This design was run with a modified .lib file in place of the original IHP SG13G2 PDK's. Gate delays, capacitances and power were changed (see the excerpt below), so these are not the results of the original IHP SG13G2. The PDK's .lef, .gds and wire RC files are unchanged.

`config.mk`:
```
export PLATFORM = ihp-sg13g2
export DESIGN_NAME = snail_scan_arbiter
export DESIGN_NICKNAME = d
export VERILOG_FILES = /design/src/rtl/snail_scan_arbiter.sv
export SDC_FILE = /design/constraint.sdc
export NUM_CORES = 1
export LEC_CHECK = 0
export BUFFER_PORTS_ARGS = -buffer_cell sg13g2_buf_4
export CAP_MARGIN = 20
export CORE_MARGIN = 24
export CORE_UTILIZATION = 53
export CTS_CLUSTER_SIZE = 6
export DETAILED_ROUTE_END_ITERATION = 8
export HOLD_SLACK_MARGIN = 0.02
export LIB_FILES = /design/modified/sg13g2_stdcell_typ_1p20V_25C.lib
export PLACE_DENSITY = 0.79
export SYNTH_ARGS = -nofsm -noshare
export SYNTH_HDL_FRONTEND = slang
export SYNTH_SLANG_ARGS = --single-unit
export TNS_END_PERCENT = 30
```
`constraint.sdc`:
```
create_clock -name clk -period 0.8 [get_ports clk]
set_input_delay 0.04 -clock clk [delete_from_list [all_inputs] [get_ports clk]]
set_output_delay 0.04 -clock clk [all_outputs]
set_load 0.05 [all_outputs]
```
`src/rtl/snail_scan_arbiter.sv`:
```
// snail_scan_arbiter
//   Shares one serial "snail" edge detector between two requesters. A
//   round-robin arbiter grants one requester at a time. The granted W-bit
//   word is captured and shifted out LSB first, and the 0->1 transitions in
//   it are counted. The result is returned with the owner id and a one-cycle
//   done pulse.
//
// Parameters
//   W      word width in bits (W >= 2)
//   CW     count width, $clog2(W)+1 (derived)
//
// Ports
//   clk    system clock, rising edge
//   _rst   asynchronous reset, active low
//   req    req[r] high: requester r holds a word on data<r> until ack[r]
//   data0  word of requester 0
//   data1  word of requester 1
//   ack    registered one-cycle pulse; the word of requester r was captured
//   busy   high while a word is being scanned or its result is being shown
//   done   one-cycle pulse; count and owner are valid
//   owner  id of the requester whose result is shown
//   count  number of 0->1 transitions in the last scanned word
//   d_ser  serial bit presented to the detector; 0 outside the scan
module snail_scan_arbiter #(
  parameter  int W  = 8,
  localparam int CW = $clog2(W) + 1
) (
  input  logic          clk,
  input  logic          _rst,
  input  logic [1:0]    req,
  input  logic [W-1:0]  data0,
  input  logic [W-1:0]  data1,
  output logic [1:0]    ack,
  output logic          busy,
  output logic          done,
  output logic          owner,
  output logic [CW-1:0] count,
  output logic          d_ser
);

  localparam int IW = $clog2(W);

  typedef enum logic [1:0] {
    IDLE  = 2'd0,
    SHIFT = 2'd1,
    DONE  = 2'd2
  } state_t;

  state_t        state;
  logic [W-1:0]  sreg;
  logic [IW-1:0] idx;
  logic          prev;
  logic          last;

  logic          gnt_any;
  logic          gnt_id;

  // Round-robin choice: a lone requester always wins; on a tie the one that
  // was not granted last time wins.
  always_comb begin
    gnt_any = |req;
    gnt_id  = (&req) ? ~last : req[1];
  end

  always_comb begin
    d_ser = (state == SHIFT) ? sreg[0] : 1'b0;
    busy  = (state != IDLE);
    done  = (state == DONE);
  end

  always_ff @(posedge clk or negedge _rst) begin
    if (!_rst) begin
      state <= IDLE;
      ack   <= '0;
      owner <= 1'b0;
      count <= '0;
      sreg  <= '0;
      idx   <= '0;
      prev  <= 1'b0;
      last  <= 1'b1;
    end else begin
      ack <= '0;
      unique case (state)
        IDLE: begin
          if (gnt_any) begin
            sreg  <= gnt_id ? data1 : data0;
            idx   <= '0;
            prev  <= 1'b0;
            count <= '0;
            owner <= gnt_id;
            last  <= gnt_id;
            ack   <= gnt_id ? 2'b10 : 2'b01;
            state <= SHIFT;
          end
        end
        SHIFT: begin
          // Bit 0 has no predecessor in the word, so it never counts.
          if ((idx != '0) && !prev && d_ser)
            count <= count + CW'(1);
          prev <= d_ser;
          sreg <= sreg >> 1;
          // idx parks at W-1 instead of wrapping when W is a power of two.
          if (idx == IW'(W - 1))
            state <= DONE;
          else
            idx <= idx + IW'(1);
        end
        DONE: begin
          state <= IDLE;
        end
        default: begin
          state <= IDLE;
        end
      endcase
    end
  end

endmodule

```
`ihp-sg13g2_excerpts/config.mk`:
```
# From ihp-sg13g2/config.mk (excerpt)
# The design's config.mk overrides what is set with ?=.
export DONT_USE_CELLS += \
sg13g2_lgcp_1 \
sg13g2_sighold \
sg13g2_slgcp_1 \
sg13g2_dfrbp_2
export MIN_ROUTING_LAYER    ?= Metal2
export MAX_ROUTING_LAYER    ?= Metal5
```
`ihp-sg13g2_excerpts/tech.lef`:
```
# From ihp-sg13g2/lef/sg13g2_tech.lef (excerpt)
LAYER Metal1
  TYPE ROUTING ;
  DIRECTION HORIZONTAL ;
  PITCH 0.42 ;
  WIDTH 0.16 ;
END Metal1
LAYER Metal2
  TYPE ROUTING ;
  DIRECTION VERTICAL ;
  PITCH 0.48 ;
  WIDTH 0.20 ;
END Metal2
LAYER Metal3
  TYPE ROUTING ;
  DIRECTION HORIZONTAL ;
  PITCH 0.42 ;
  WIDTH 0.20 ;
END Metal3
LAYER Metal4
  TYPE ROUTING ;
  DIRECTION VERTICAL ;
  PITCH 0.48 ;
  WIDTH 0.20 ;
END Metal4
LAYER Metal5
  TYPE ROUTING ;
  DIRECTION HORIZONTAL ;
  PITCH 0.42 ;
  WIDTH 0.20 ;
END Metal5
# From ihp-sg13g2/lef/sg13g2_stdcell.lef (excerpt)
SITE CoreSite
  CLASS CORE ;
  SIZE 0.48 BY 3.78 ;
END CoreSite
```
`ihp-sg13g2_excerpts/setRC.tcl`:
```
# From ihp-sg13g2/setRC.tcl (excerpt)
# Resistance in kohm and capacitance in pF, per um of wire. Final timing uses extracted values instead.
set_layer_rc -layer Metal2 -resistance 2.53519E-03 -capacitance 1.69121E-04
set_layer_rc -layer Metal3 -resistance 1.54329E-03 -capacitance 1.82832E-04
set_layer_rc -layer Metal4 -resistance 6.31424E-04 -capacitance 1.66454E-04
set_layer_rc -layer Metal5 -resistance 6.84051E-04 -capacitance 8.57431E-05
set_wire_rc -signal -resistance 2.07259E-03 -capacitance 1.73072E-04
set_wire_rc -clock -resistance 2.48603E-03 -capacitance 1.44812E-04
```
`ihp-sg13g2_excerpts/modified/cells.lib`:
```
/* modified .lib: these are not the original PDK's values */
/* An excerpt, not the whole library; the values are the modified ones that the flow read. Cells:
   for some kinds of gate, the type with the most total area after synthesis of the first run. It
   also covers part of the worst setup path after layout of the first run. Delay tables are given
   for some arcs of that path, cut to the rows and columns near its slews and loads. Of an arc's
   conditions, only those that set its delay on the path are kept. The other tables are samples, cut
   to their first index points. Other cells, attributes and tables are omitted. */
/* /design/modified/sg13g2_stdcell_typ_1p20V_25C.lib (modified) */
library (sg13g2_stdcell_typ_1p20V_25C) {
  delay_model : table_lookup;
  capacitive_load_unit (1,pf);
  leakage_power_unit : "1pW";
  time_unit : "1ns";
  voltage_unit : "1V";
  input_threshold_pct_fall : 50;
  input_threshold_pct_rise : 50;
  nom_voltage : 1.2;
  output_threshold_pct_fall : 50;
  output_threshold_pct_rise : 50;
  slew_lower_threshold_pct_fall : 20;
  slew_lower_threshold_pct_rise : 20;
  slew_upper_threshold_pct_fall : 80;
  slew_upper_threshold_pct_rise : 80;
  power_lut_template (POWER_7x7ds1) {
    variable_1 : input_transition_time;
    variable_2 : total_output_net_capacitance;
  }
  lu_table_template (TIMING_DELAY_7x7ds1) {
    variable_1 : input_net_transition;
    variable_2 : total_output_net_capacitance;
  }
  power_lut_template (passive_POWER_7x1ds1) {
    variable_1 : input_transition_time;
  }
  cell (sg13g2_a21oi_1) {
    area : 9.072;
    cell_leakage_power : 123.635;
    pin (Y) {
      direction : "output";
      function : "!((A1*A2)+B1)";
      timing () {
        related_pin : "A1";
        timing_sense : negative_unate;
        timing_type : combinational;
        cell_rise (TIMING_DELAY_7x7ds1) {
          index_1 ("0.0186, 0.0966, 0.174");
          index_2 ("0.001, 0.0234");
          values ( \
            "0.0295534, 0.112583", \
            "0.0457681, 0.133032", \
            "0.0546441, 0.150225" \
          );
        }
      }
      internal_power () {
        related_pin : "B1";
        rise_power (POWER_7x7ds1) {
          index_1 ("0.0186, 0.0966, 0.174");
          index_2 ("0.001, 0.0234");
          values ( \
            "0.00251345, 0.00301494", \
            "0.00244683, 0.00273601", \
            "0.00261942, 0.00265021" \
          );
        }
      }
    }
    pin (A1) {
      direction : "input";
      capacitance : 0.0030742;
    }
    pin (A2) {
      direction : "input";
      capacitance : 0.00311048;
    }
    pin (B1) {
      direction : "input";
      capacitance : 0.00293586;
    }
  }
  cell (sg13g2_and3_1) {
    area : 12.7008;
    cell_leakage_power : 209.727;
    pin (X) {
      direction : "output";
      function : "(A*B*C)";
      timing () {
        related_pin : "A";
        timing_sense : positive_unate;
        timing_type : combinational;
        cell_rise (TIMING_DELAY_7x7ds1) {
          index_1 ("0.0186, 0.0966, 0.174");
          index_2 ("0.001, 0.0234, 0.039");
          values ( \
            "0.0665263, 0.122476, 0.155009", \
            "0.090058, 0.146385, 0.179131", \
            "0.107188, 0.164651, 0.197413" \
          );
        }
      }
    }
    pin (A) {
      direction : "input";
      capacitance : 0.00202858;
    }
    pin (B) {
      direction : "input";
      capacitance : 0.00201153;
    }
    pin (C) {
      direction : "input";
      capacitance : 0.00201798;
    }
  }
  cell (sg13g2_buf_1) {
    area : 7.2576;
    pin (X) {
      direction : "output";
      function : "A";
      timing () {
        related_pin : "A";
        timing_sense : positive_unate;
        timing_type : combinational;
        cell_rise (TIMING_DELAY_7x7ds1) {
          index_1 ("0.0186, 0.0966");
          index_2 ("0.001, 0.0234, 0.039");
          values ( \
            "0.0288265, 0.0668827, 0.0921568", \
            "0.0481251, 0.0865522, 0.111867" \
          );
        }
      }
    }
    pin (A) {
      direction : "input";
      capacitance : 0.00162964;
    }
  }
  cell (sg13g2_buf_16) {
    area : 45.36;
    cell_leakage_power : 2216.62;
    pin (X) {
      direction : "output";
      function : "A";
    }
    pin (A) {
      direction : "input";
      capacitance : 0.0122759;
    }
  }
  cell (sg13g2_dfrbpq_1) {
    area : 48.9888;
    cell_leakage_power : 581.988;
    pin (Q) {
      direction : "output";
      function : "IQ";
      timing () {
        related_pin : "CLK";
        timing_sense : non_unate;
        timing_type : rising_edge;
        cell_rise (TIMING_DELAY_7x7ds1) {
          index_1 ("0.0186, 0.0966");
          index_2 ("0.001, 0.0234");
          values ( \
            "0.15006, 0.212694", \
            "0.186128, 0.249314" \
          );
        }
      }
    }
    pin (CLK) {
      direction : "input";
      capacitance : 0.00207726;
      internal_power () {
        rise_power (passive_POWER_7x1ds1) {
          index_1 ("0.0186, 0.0966");
          values ( \
            "0.0119305, 0.0115133" \
          );
        }
      }
    }
    pin (D) {
      direction : "input";
      capacitance : 0.00106471;
    }
    pin (RESET_B) {
      direction : "input";
      capacitance : 0.00381499;
    }
    ff (IQ,IQN) {
      clear : "RESET_B'";
      clocked_on : "CLK";
      next_state : "D";
    }
  }
  cell (sg13g2_inv_1) {
    area : 5.4432;
    cell_leakage_power : 113.406;
    pin (Y) {
      direction : "output";
      function : "!(A)";
    }
    pin (A) {
      direction : "input";
      capacitance : 0.00232263;
    }
  }
  cell (sg13g2_inv_8) {
    area : 18.144;
    pin (Y) {
      direction : "output";
      function : "!(A)";
      timing () {
        related_pin : "A";
        timing_sense : negative_unate;
        timing_type : combinational;
        cell_fall (TIMING_DELAY_7x7ds1) {
          index_1 ("0.0186, 0.0966");
          index_2 ("0.001, 0.1872, 0.312");
          values ( \
            "0.0100404, 0.0455581, 0.067502", \
            "0.0195834, 0.0742682, 0.098229" \
          );
        }
      }
    }
    pin (A) {
      direction : "input";
      capacitance : 0.0181851;
    }
  }
  cell (sg13g2_mux2_1) {
    area : 18.144;
    cell_leakage_power : 241.412;
    pin (X) {
      direction : "output";
      function : "(!S*A0)+(S*A1)";
      timing () {
        related_pin : "S";
        timing_sense : negative_unate;
        timing_type : combinational;
        when : "(A0 * !A1)";
        cell_rise (TIMING_DELAY_7x7ds1) {
          index_1 ("0.0186, 0.0966");
          index_2 ("0.001, 0.0234");
          values ( \
            "0.107473, 0.171868", \
            "0.138443, 0.202934" \
          );
        }
      }
    }
    pin (A0) {
      direction : "input";
      capacitance : 0.00283616;
    }
    pin (A1) {
      direction : "input";
      capacitance : 0.0029423;
    }
    pin (S) {
      direction : "input";
      capacitance : 0.00515132;
    }
  }
  cell (sg13g2_nand2b_2) {
    area : 14.5152;
    cell_leakage_power : 313.974;
    pin (Y) {
      direction : "output";
      function : "!(!A_N*B)";
      timing () {
        related_pin : "A_N";
        timing_sense : positive_unate;
        timing_type : combinational;
        cell_rise (TIMING_DELAY_7x7ds1) {
          index_1 ("0.0186, 0.0966");
          index_2 ("0.001, 0.0468");
          values ( \
            "0.0549993, 0.110346", \
            "0.0869243, 0.14278" \
          );
        }
      }
    }
    pin (A_N) {
      direction : "input";
      capacitance : 0.00213369;
    }
    pin (B) {
      direction : "input";
      capacitance : 0.00544719;
    }
  }
  cell (sg13g2_nor4_2) {
    area : 21.7728;
    cell_leakage_power : 273.363;
    pin (Y) {
      direction : "output";
      function : "!(A+B+C+D)";
      timing () {
        related_pin : "A";
        timing_sense : negative_unate;
        timing_type : combinational;
        cell_rise (TIMING_DELAY_7x7ds1) {
          index_1 ("0.0186, 0.0966, 0.174");
          index_2 ("0.001, 0.0468, 0.078");
          values ( \
            "0.0745067, 0.258696, 0.382231", \
            "0.0915622, 0.27612, 0.400099", \
            "0.10272, 0.289208, 0.413327" \
          );
        }
      }
    }
    pin (A) {
      direction : "input";
      capacitance : 0.00477987;
    }
    pin (B) {
      direction : "input";
      capacitance : 0.00474524;
    }
    pin (C) {
      direction : "input";
      capacitance : 0.00470781;
    }
    pin (D) {
      direction : "input";
      capacitance : 0.0045932;
    }
  }
  cell (sg13g2_o21ai_1) {
    area : 9.072;
    cell_leakage_power : 168.431;
    pin (Y) {
      direction : "output";
      function : "!((A1+A2)*B1)";
      timing () {
        related_pin : "A1";
        timing_sense : negative_unate;
        timing_type : combinational;
        cell_rise (TIMING_DELAY_7x7ds1) {
          index_1 ("0.0186, 0.0966");
          index_2 ("0.001, 0.0234, 0.039");
          values ( \
            "0.0407733, 0.136412, 0.2019", \
            "0.0581625, 0.15618, 0.22184" \
          );
        }
      }
      internal_power () {
        related_pin : "B1";
        rise_power (POWER_7x7ds1) {
          index_1 ("0.0186, 0.0966");
          index_2 ("0.001, 0.0234, 0.039");
          values ( \
            "0.00170888, 0.00222709, 0.0022194", \
            "0.00155412, 0.00198893, 0.00202825" \
          );
        }
      }
    }
    pin (A1) {
      direction : "input";
      capacitance : 0.00246123;
    }
    pin (A2) {
      direction : "input";
      capacitance : 0.00243864;
    }
    pin (B1) {
      direction : "input";
      capacitance : 0.00234303;
    }
  }
  cell (sg13g2_or4_1) {
    area : 14.5152;
    cell_leakage_power : 121.627;
    pin (X) {
      direction : "output";
      function : "(A+B+C+D)";
      timing () {
        related_pin : "A";
        timing_sense : positive_unate;
        timing_type : combinational;
        cell_rise (TIMING_DELAY_7x7ds1) {
          index_1 ("0.0186, 0.0966, 0.174");
          index_2 ("0.001, 0.0234, 0.039");
          values ( \
            "0.043232, 0.0878022, 0.116081", \
            "0.0708032, 0.115276, 0.143564", \
            "0.0898554, 0.135118, 0.163303" \
          );
        }
      }
    }
    pin (A) {
      direction : "input";
      capacitance : 0.00196677;
    }
    pin (B) {
      direction : "input";
      capacitance : 0.00189783;
    }
    pin (C) {
      direction : "input";
      capacitance : 0.00187294;
    }
    pin (D) {
      direction : "input";
      capacitance : 0.00181054;
    }
  }
}
```
(results with the modified .lib)
# Use of the excerpt's cells after synthesis of the first run
# synth_cell_usage
cell	count	area_um2
dfrbpq_1	22	1077.8
a21oi_1	12	108.9
o21ai_1	12	108.9
and3_1	8	101.6
buf_16	1	45.4
nor4_2	2	43.5
mux2_1	2	36.3
inv_1	6	32.7
nand2b_2	2	29.0
or4_1	2	29.0
inv_8	1	18.1
other types (17)	48	484.2
all cells	118	2115.3

# Cell delays on the worst setup path of the routed design of the first run
# With extracted wires. A load is pins plus wire; the timer also models wire resistance, so a delay can differ from the table's value at that load.
# layout_launch
path_kind	register to register
launch_clock_arrival_ns	0.1013
# layout_arcs
cell	pins	edges	wire_delay_in_ns	input_slew_ns	load_pF	arc_delay_ns	t_out_ns
dfrbpq_1	CLK->Q	rise->rise	0.0000	0.0329	0.0103	0.1827	0.2840
buf_1	A->X	rise->rise	0.0001	0.0493	0.0361	0.0949	0.3790
inv_8	A->Y	rise->fall	0.0005	0.0884	0.0105	0.0213	0.4008
nor4_2	A->Y	fall->rise	0.0001	0.0137	0.0231	0.1622	0.5630
nor4_2	D->Y	rise->fall	0.0001	0.1650	0.0065	0.0467	0.6098
mux2_1	S->X	fall->rise	0.0000	0.0311	0.0016	0.1141	0.7240
# layout_capture
t_arrival_ns	0.7240
required_time_ns	0.7873
slack_ns	0.0633

(results with the modified .lib)
==> results of run 1 <==
## sequential cells by signal, indices dropped and copies added, names as in the netlist
signal / count
prev: 1
idx: 3
state: 2
count: 4
ack: 2
sreg: 8
last: 1
owner: 1
## power by group through the flow
stage	registers [mW]	logic, mW	clock network, mW
after floorplan	2.51	1.11	0
after global placement	2.42	1.51	0
after detailed placement	2.43	1.55	0
after CTS	2.42	1.56	0.334
after global routing	2.46	1.69	0.378
final	2.42	1.54	0.327
## cells by family (layout without fill, tap and decap cells)
family                 count (synthesis)  after routing  share of synthesized area
AO/OA/AOI/OAI                         37             37                      0.176
buffers and inverters                 14             56                     0.0806
flip-flops                            22             22                      0.509
multiplexers                           2              2                     0.0172
AND/OR/NAND/NOR                       43             43                      0.217
## cell type report
class	count	area (sq um)	area share
Clock buffer	5	45.4	0.0177
Clock inverter	2	10.9	0.00424
Inverter	7	50.8	0.0198
Multi-Input combinational cell	82	867	0.338
Sequential cell	22	1080	0.420
Timing Repair Buffer	42	515	0.201
## per-stage QoR
stage	hold WS [ns]	util	area [sq um]	total power, mW
6_report	0.0625	0.675	2570	4.29
5_1_grt	0.0546	0.675	2570	4.53
4_1_cts	0.0586	0.675	2570	4.31
3_5_place_dp	0.169	0.660	2510	3.98
3_3_place_gp	0.172	0.660	2510	3.92
2_1_floorplan	0.130	-	2120	3.61
## cells in the final DEF (no fill, tap or decap)
cell and count:
and2_1 4, dfrbpq_1 22, and3_1 8, nand3_1 3, inv_8 1, buf_4 29, nor2b_1 3, nor4_1 1
or2_1 3, nor4_2 2, nand2_2 1, nor2_1 5, o21ai_1 12, inv_1 8, buf_2 5, a21oi_1 12
nand2b_2 2, nand2b_1 1, or3_1 1, mux2_1 2, a21o_1 5, buf_1 13, a221oi_1 1, nand2_1 3
a22oi_1 7, nor3_1 4, or4_1 2
## metal layers
layer | share of wire | wire, microns
Metal2 | 0.53 | 2140
Metal3 | 0.44 | 1810
Metal4 | 0.030 | 121
Metal5 | 0 | 0
## worst max-delay path by stage
stage	start	endpoint	slack [ns]
2_1_floorplan	count[0]$_DFFE_PN0P_	count[2]$_DFFE_PN0P_	0.05
5_1_grt	state[0]$_DFFE_PN0P_	count[2]$_DFFE_PN0P_	0.01
3_3_place_gp	state[0]$_DFFE_PN0P_	count[1]$_DFFE_PN0P_	0.11
4_1_cts	state[0]$_DFFE_PN0P_	count[1]$_DFFE_PN0P_	0.07
3_5_place_dp	state[0]$_DFFE_PN0P_	count[1]$_DFFE_PN0P_	0.08
6_report	state[0]$_DFFE_PN0P_	count[1]$_DFFE_PN0P_	0.06
## critical path: cells and delay by family (launching register included)
family                 cells  cell delay [ns]
multiplexers               1             0.11
buffers and inverters      2             0.11
AND/OR/NAND/NOR            2             0.21
flip-flops                 1             0.18
==> reports/qor.txt, run 1 <==
Worst slew margin - 0.934
Area grow syn2layout - 21.4%
Hold EP - sreg[7]$_DFFE_PN0P_
Bufs on Longest Clock Path - 2
CP most frequent cell - nor4_2
Io pins - 30
Psw - 1.18 mW
Crit end category - flip-flop
Slowest cell on crit path - dfrbpq_1
Initial core utilization - 0.556
R2R setup slack - 0.06 ns
Fin crit period - 0.737 ns
Max cap viols - 0
Finished Layout Cells - 160
Netlist cell types - 28
Ranking of synthesized cells by area - dfrbpq_1 (51%), a21oi_1 (5.1%), o21ai_1 (5.1%)
Dpl cells - 153
Setup WS post-layout - 0.0633 ns
Synthesized netlist net count - 138
Metal3 GRT Util - 0.0778
Fmax - 1360 MHz
Critical R2R Launch - state[0]$_DFFE_PN0P_
CP Cell Sequence - buf_1 -> inv_8 -> nor4_2 -> nor4_2 -> mux2_1
RSZ-0062 raised after global routing - no
Cell taking the most area after synthesis - dfrbpq_1
Tap cells - 0
Final Hold Viols - 0
Slew Viols, Final - 0
Skew final - 0.00572 ns
Pwr Density - 1670 nW/um^2
GPL Wtd Cong - 0.543
Clk slew on worst S/H paths - 0.03 ns
Yosys top cell area share - 0.509
Largest net degree at the start of global routing - 9
Antenna diodes - 0
GRT Metal4 Usage - 0
Core area - 3800 sq um
CP Class - flip-flop to flip-flop
First-pass GRT wire length - 6490 microns
Routed Antenna Nets - 0
Hold-fix buffers at CTS - 0
Fillers - 188
Avg WL per Cell - 25.5 microns
Power Internal - 3.11 mW
Vias in the first global route - 1034
Postcts setup bufs - 0
Worst vdd ir - 0.0188 V
Startpoint Class - flip-flop
DRT iter0 DRCs - 85
GR Layer Usage Metal2 - 0.122
Synth Area per Inst - 17.9 sq um
Total Neg Setup Slack - 0 ns
Final HPWL DP - 3300 microns
Most common cell in the synthesized netlist - dfrbpq_1
Top FF cell, synth - dfrbpq_1
Endpoints failing setup - 0
Gate power share - 0.359
Sequential share of power - 0.565
Cell Area, Synth - 2120 sq um
Skew-Pair Late Insertion Delay - 0.10 ns
Yosys warnings - 1
Vias per inst - 6.11
Num CTS Buffers - 5
1st-pass router iterations - 4
CP required - 0.79 ns
Max-fanout violation count - 0
Period utilization - 0.921
Via count - 977
Outcome - finished clean
Row count - 16
Hold WC Path Type - primary input to flip-flop
Die height - 111 microns
Routed wire length - 4070 microns
GRT Total Usage - 0.0487
DRC Markers - 0
Largest stage delay, worst path - 0.18 ns
Cts repair resizes - 0
Most instantiated cells after synthesis - dfrbpq_1 (22), a21oi_1 (12), o21ai_1 (12), and3_1 (8), a22oi_1 (7)
Nets - 180
#FFs+latches synth - 22
Initial antenna violation count - 0
Slew @ Worst Pin - 0.165 ns
LEAKAGE - 124 nW
CTS tree - built
Die Width - 111 microns
Die footprint - 12400 sq um
Clock Power Share - 0.076
RR Endpoint - count[1]$_DFFE_PN0P_
CP Max Fanout - 7
GRT Max-Usage Layer - Metal2
Share of layout cells above drive strength 1 - 0.250
Switching Fraction - 0.275
Reg2reg path depth - 5
Hold Path Stages - 3
CTS HTree Levels - 2
GR Overflow Total - 0
Min-delay src - data0[7]
Clock root buffer - buf_2
# clock sinks - 22
# port buffers - 29
Sequential share of the synthesized area - 0.509
Critical Path AT - 0.72 ns
Cells after Synth - 118
DP Worst Slack - 0.0821 ns
Power figures use the tool's default switching activity.
==> run 2, diff against run 1 <==
--- a/config.mk
+++ b/config.mk
@@ -5,15 +5,16 @@
 export SDC_FILE = /design/constraint.sdc
 export NUM_CORES = 1
 export LEC_CHECK = 0
+export ABC_AREA = 1
 export BUFFER_PORTS_ARGS = -buffer_cell sg13g2_buf_4
 export CAP_MARGIN = 20
-export CORE_MARGIN = 24
-export CORE_UTILIZATION = 53
+export CORE_AREA = 24 24 87 90
 export CTS_CLUSTER_SIZE = 6
 export DETAILED_ROUTE_END_ITERATION = 8
+export DIE_AREA = 0 0 111 114
 export HOLD_SLACK_MARGIN = 0.02
 export LIB_FILES = /design/modified/sg13g2_stdcell_typ_1p20V_25C.lib
-export PLACE_DENSITY = 0.79
+export PLACE_DENSITY = 0.78
 export SYNTH_ARGS = -nofsm -noshare
 export SYNTH_HDL_FRONTEND = slang
 export SYNTH_SLANG_ARGS = --single-unit
(results with the modified .lib)
==> reports/qor.txt, run 2 <==
Worst vdd ir - 0.0201 V
1st-pass router iterations - 4
Area grow syn2layout - 24.1%
Cts repair resizes - 0
Routed wire length - 3850 microns
LEAKAGE - 131 nW
Slowest cell on crit path - dfrbpq_1
# clock sinks - 22
GPL Wtd Cong - 0.503
# port buffers - 29
Nets - 189
Avg WL per Cell - 22.8 microns
Postcts setup bufs - 0
#FFs+latches synth - 22
Worst slew margin - 0.942
Antenna diodes - 0
Most common cell in the synthesized netlist - o21ai_1
Fmax - 1510 MHz
Netlist cell types - 21
Finished Layout Cells - 169
Synthesized netlist net count - 148
Via count - 952
Core area - 3800 sq um
Fin crit period - 0.664 ns
Num CTS Buffers - 5
Slew @ Worst Pin - 0.146 ns
CTS HTree Levels - 2
Die Width - 111 microns
Period utilization - 0.830
Fillers - 188
Largest net degree at the start of global routing - 9
Io pins - 30
Yosys warnings - 1
Initial antenna violation count - 0
Setup WS post-layout - 0.136 ns
Cell Area, Synth - 2020 sq um
CP Cell Sequence - nor2b_2 -> nand2_1 -> inv_1 -> buf_4
Yosys top cell area share - 0.533
GRT Total Usage - 0.0476
Slew Viols, Final - 0
Final HPWL DP - 3220 microns
CTS tree - built
Clk slew on worst S/H paths - 0.03 ns
Skew-Pair Late Insertion Delay - 0.10 ns
Total Neg Setup Slack - 0 ns
Sequential share of the synthesized area - 0.533
Outcome - finished clean
Hold-fix buffers at CTS - 0
Top FF cell, synth - dfrbpq_1
CP Class - flip-flop to primary output
Dpl cells - 162
Max reg flops - 8
GR Overflow Total - 0
Vias per inst - 5.63
Biggest regs - sreg (8), count (4), idx (3)
Endpoints failing setup - 0
Final Hold Viols - 0
Pwr Density - 1710 nW/um^2
First-pass GRT wire length - 6380 microns
Commonest non-fill, non-tap cell in the layout - o21ai_1
Share of layout cells above drive strength 1 - 0.266
Startpoint Class - flip-flop
RSZ-0062 raised after global routing - no
CP required - 0.76 ns
Die height - 114 microns
Tap cells - 0
Largest reg by FF count - sreg
Die footprint - 12700 sq um
Routed Antenna Nets - 0
Most frequent cells in the layout - o21ai_1 (32), buf_4 (29), dfrbpq_1 (22)
Clock root buffer - buf_2
Crit end category - primary output
Max cap viols - 0
Max-fanout violation count - 0
Bufs on Longest Clock Path - 2
Most instantiated cells after synthesis - o21ai_1 (32), dfrbpq_1 (22), a21oi_1 (10), nor2_1 (10)
Largest stage delay, worst path - 0.21 ns
Cell taking the most area after synthesis - dfrbpq_1
Vias in the first global route - 988
Critical Path AT - 0.62 ns
CP Max Fanout - 8
Cells after Synth - 128
Synth Area per Inst - 15.8 sq um
DRC Markers - 0
Hold WC Path Type - primary input to flip-flop
Ranking of synthesized cells by area - dfrbpq_1 (53%), o21ai_1 (14%), a21oi_1 (4.5%)
DRT iter0 DRCs - 75
DP Worst Slack - 0.181 ns
Row count - 16
Skew final - 0.00338 ns
Initial core utilization - 0.531
-- run 2: changes by cell type after synthesis, sizes merged, moves of 4 or more --
| cell | previous run | this run |
|---|---|---|
| o21ai | 12 | 32 |
| nor2b | 3 | 10 |
| buf | 7 | 3 |
| nand2 | 4 | 9 |
| and3 | 8 | 0 |
| and2 | 4 | 0 |
| nand2b | 3 | 9 |
| inv | 7 | 13 |
| nor2 | 5 | 14 |
| a22oi | 7 | 0 |
-- run 2: where the power goes --
group | internal, mW | switching, mW | total, mW
sequential | 2.26 | 0.148 | 2.41
clock | 0.131 | 0.186 | 0.318
combinational | 0.695 | 0.867 | 1.56
total | 3.09 | 1.20 | 4.29
-- run 2: path summary, 6_finish.rpt --
| path | from | end | slack (ns) | cells past startpoint |
|---|---|---|---|---|
| max | state[0]$_DFFE_PN0P_ | d_ser | 0.14 | 4 |
| min | data1[1] | sreg[1]$_DFFE_PN0P_ | 0.07 | 3 |
| max reg2reg | last$_DFFE_PN1P_ | sreg[5]$_DFFE_PN0P_ | 0.18 | 5 |
| min reg2reg | prev$_DFFE_PN0P_ | prev$_DFFE_PN0P_ | 0.25 | 2 |
| max in group asynchronous | _rst | sreg[6]$_DFFE_PN0P_ | 0.52 | 3 |
| min in group asynchronous | _rst | sreg[7]$_DFFE_PN0P_ | 0.09 | 1 |
-- run 2: cell type report --
cell class	instances	area, sq um	area share
Sequential cell	22	1080	0.429
Multi-Input combinational cell	90	815	0.325
Clock buffer	5	45.4	0.0181
Timing Repair Buffer	37	479	0.191
Inverter	13	81.6	0.0325
Clock inverter	2	10.9	0.00434
-- run 2: routing by layer --
| layer | GRT usage | wire (microns) |
|---|---|---|
| Metal2 | 0.121 | 1960 |
| Metal3 | 0.0739 | 1760 |
| Metal4 | 0.00154 | 135 |
| Metal5 | 0 | 0 |
-- run 2: stage by stage --
stage	area [sq um]	utilization	power (mW)	hold WS (ns)
2_1_floorplan	2020	-	3.54	0.133
3_3_place_gp	2450	0.645	3.96	0.178
3_5_place_dp	2450	0.645	4.00	0.184
4_1_cts	2510	0.660	4.33	0.0681
5_1_grt	2510	0.660	4.57	0.0709
6_report	2510	0.660	4.29	0.0746
-- run 2: kinds of logic (layout without fill, tap and decap cells) --
logic type	after synthesis	after routing	synth area share
and+or+nand+nor	46	46	0.202
AOI/OAI and AO/OA	44	44	0.201
DFF	22	22	0.533
buffers and inverters	16	57	0.0637
-- run 2: worst max-delay path: cells and delay by family, from the launching register on --
| family | cells | cell delay [ns] |
|---|---|---|
| and+or+nand+nor | 2 | 0.23 |
| buffers and inverters | 2 | 0.10 |
| DFF | 1 | 0.21 |
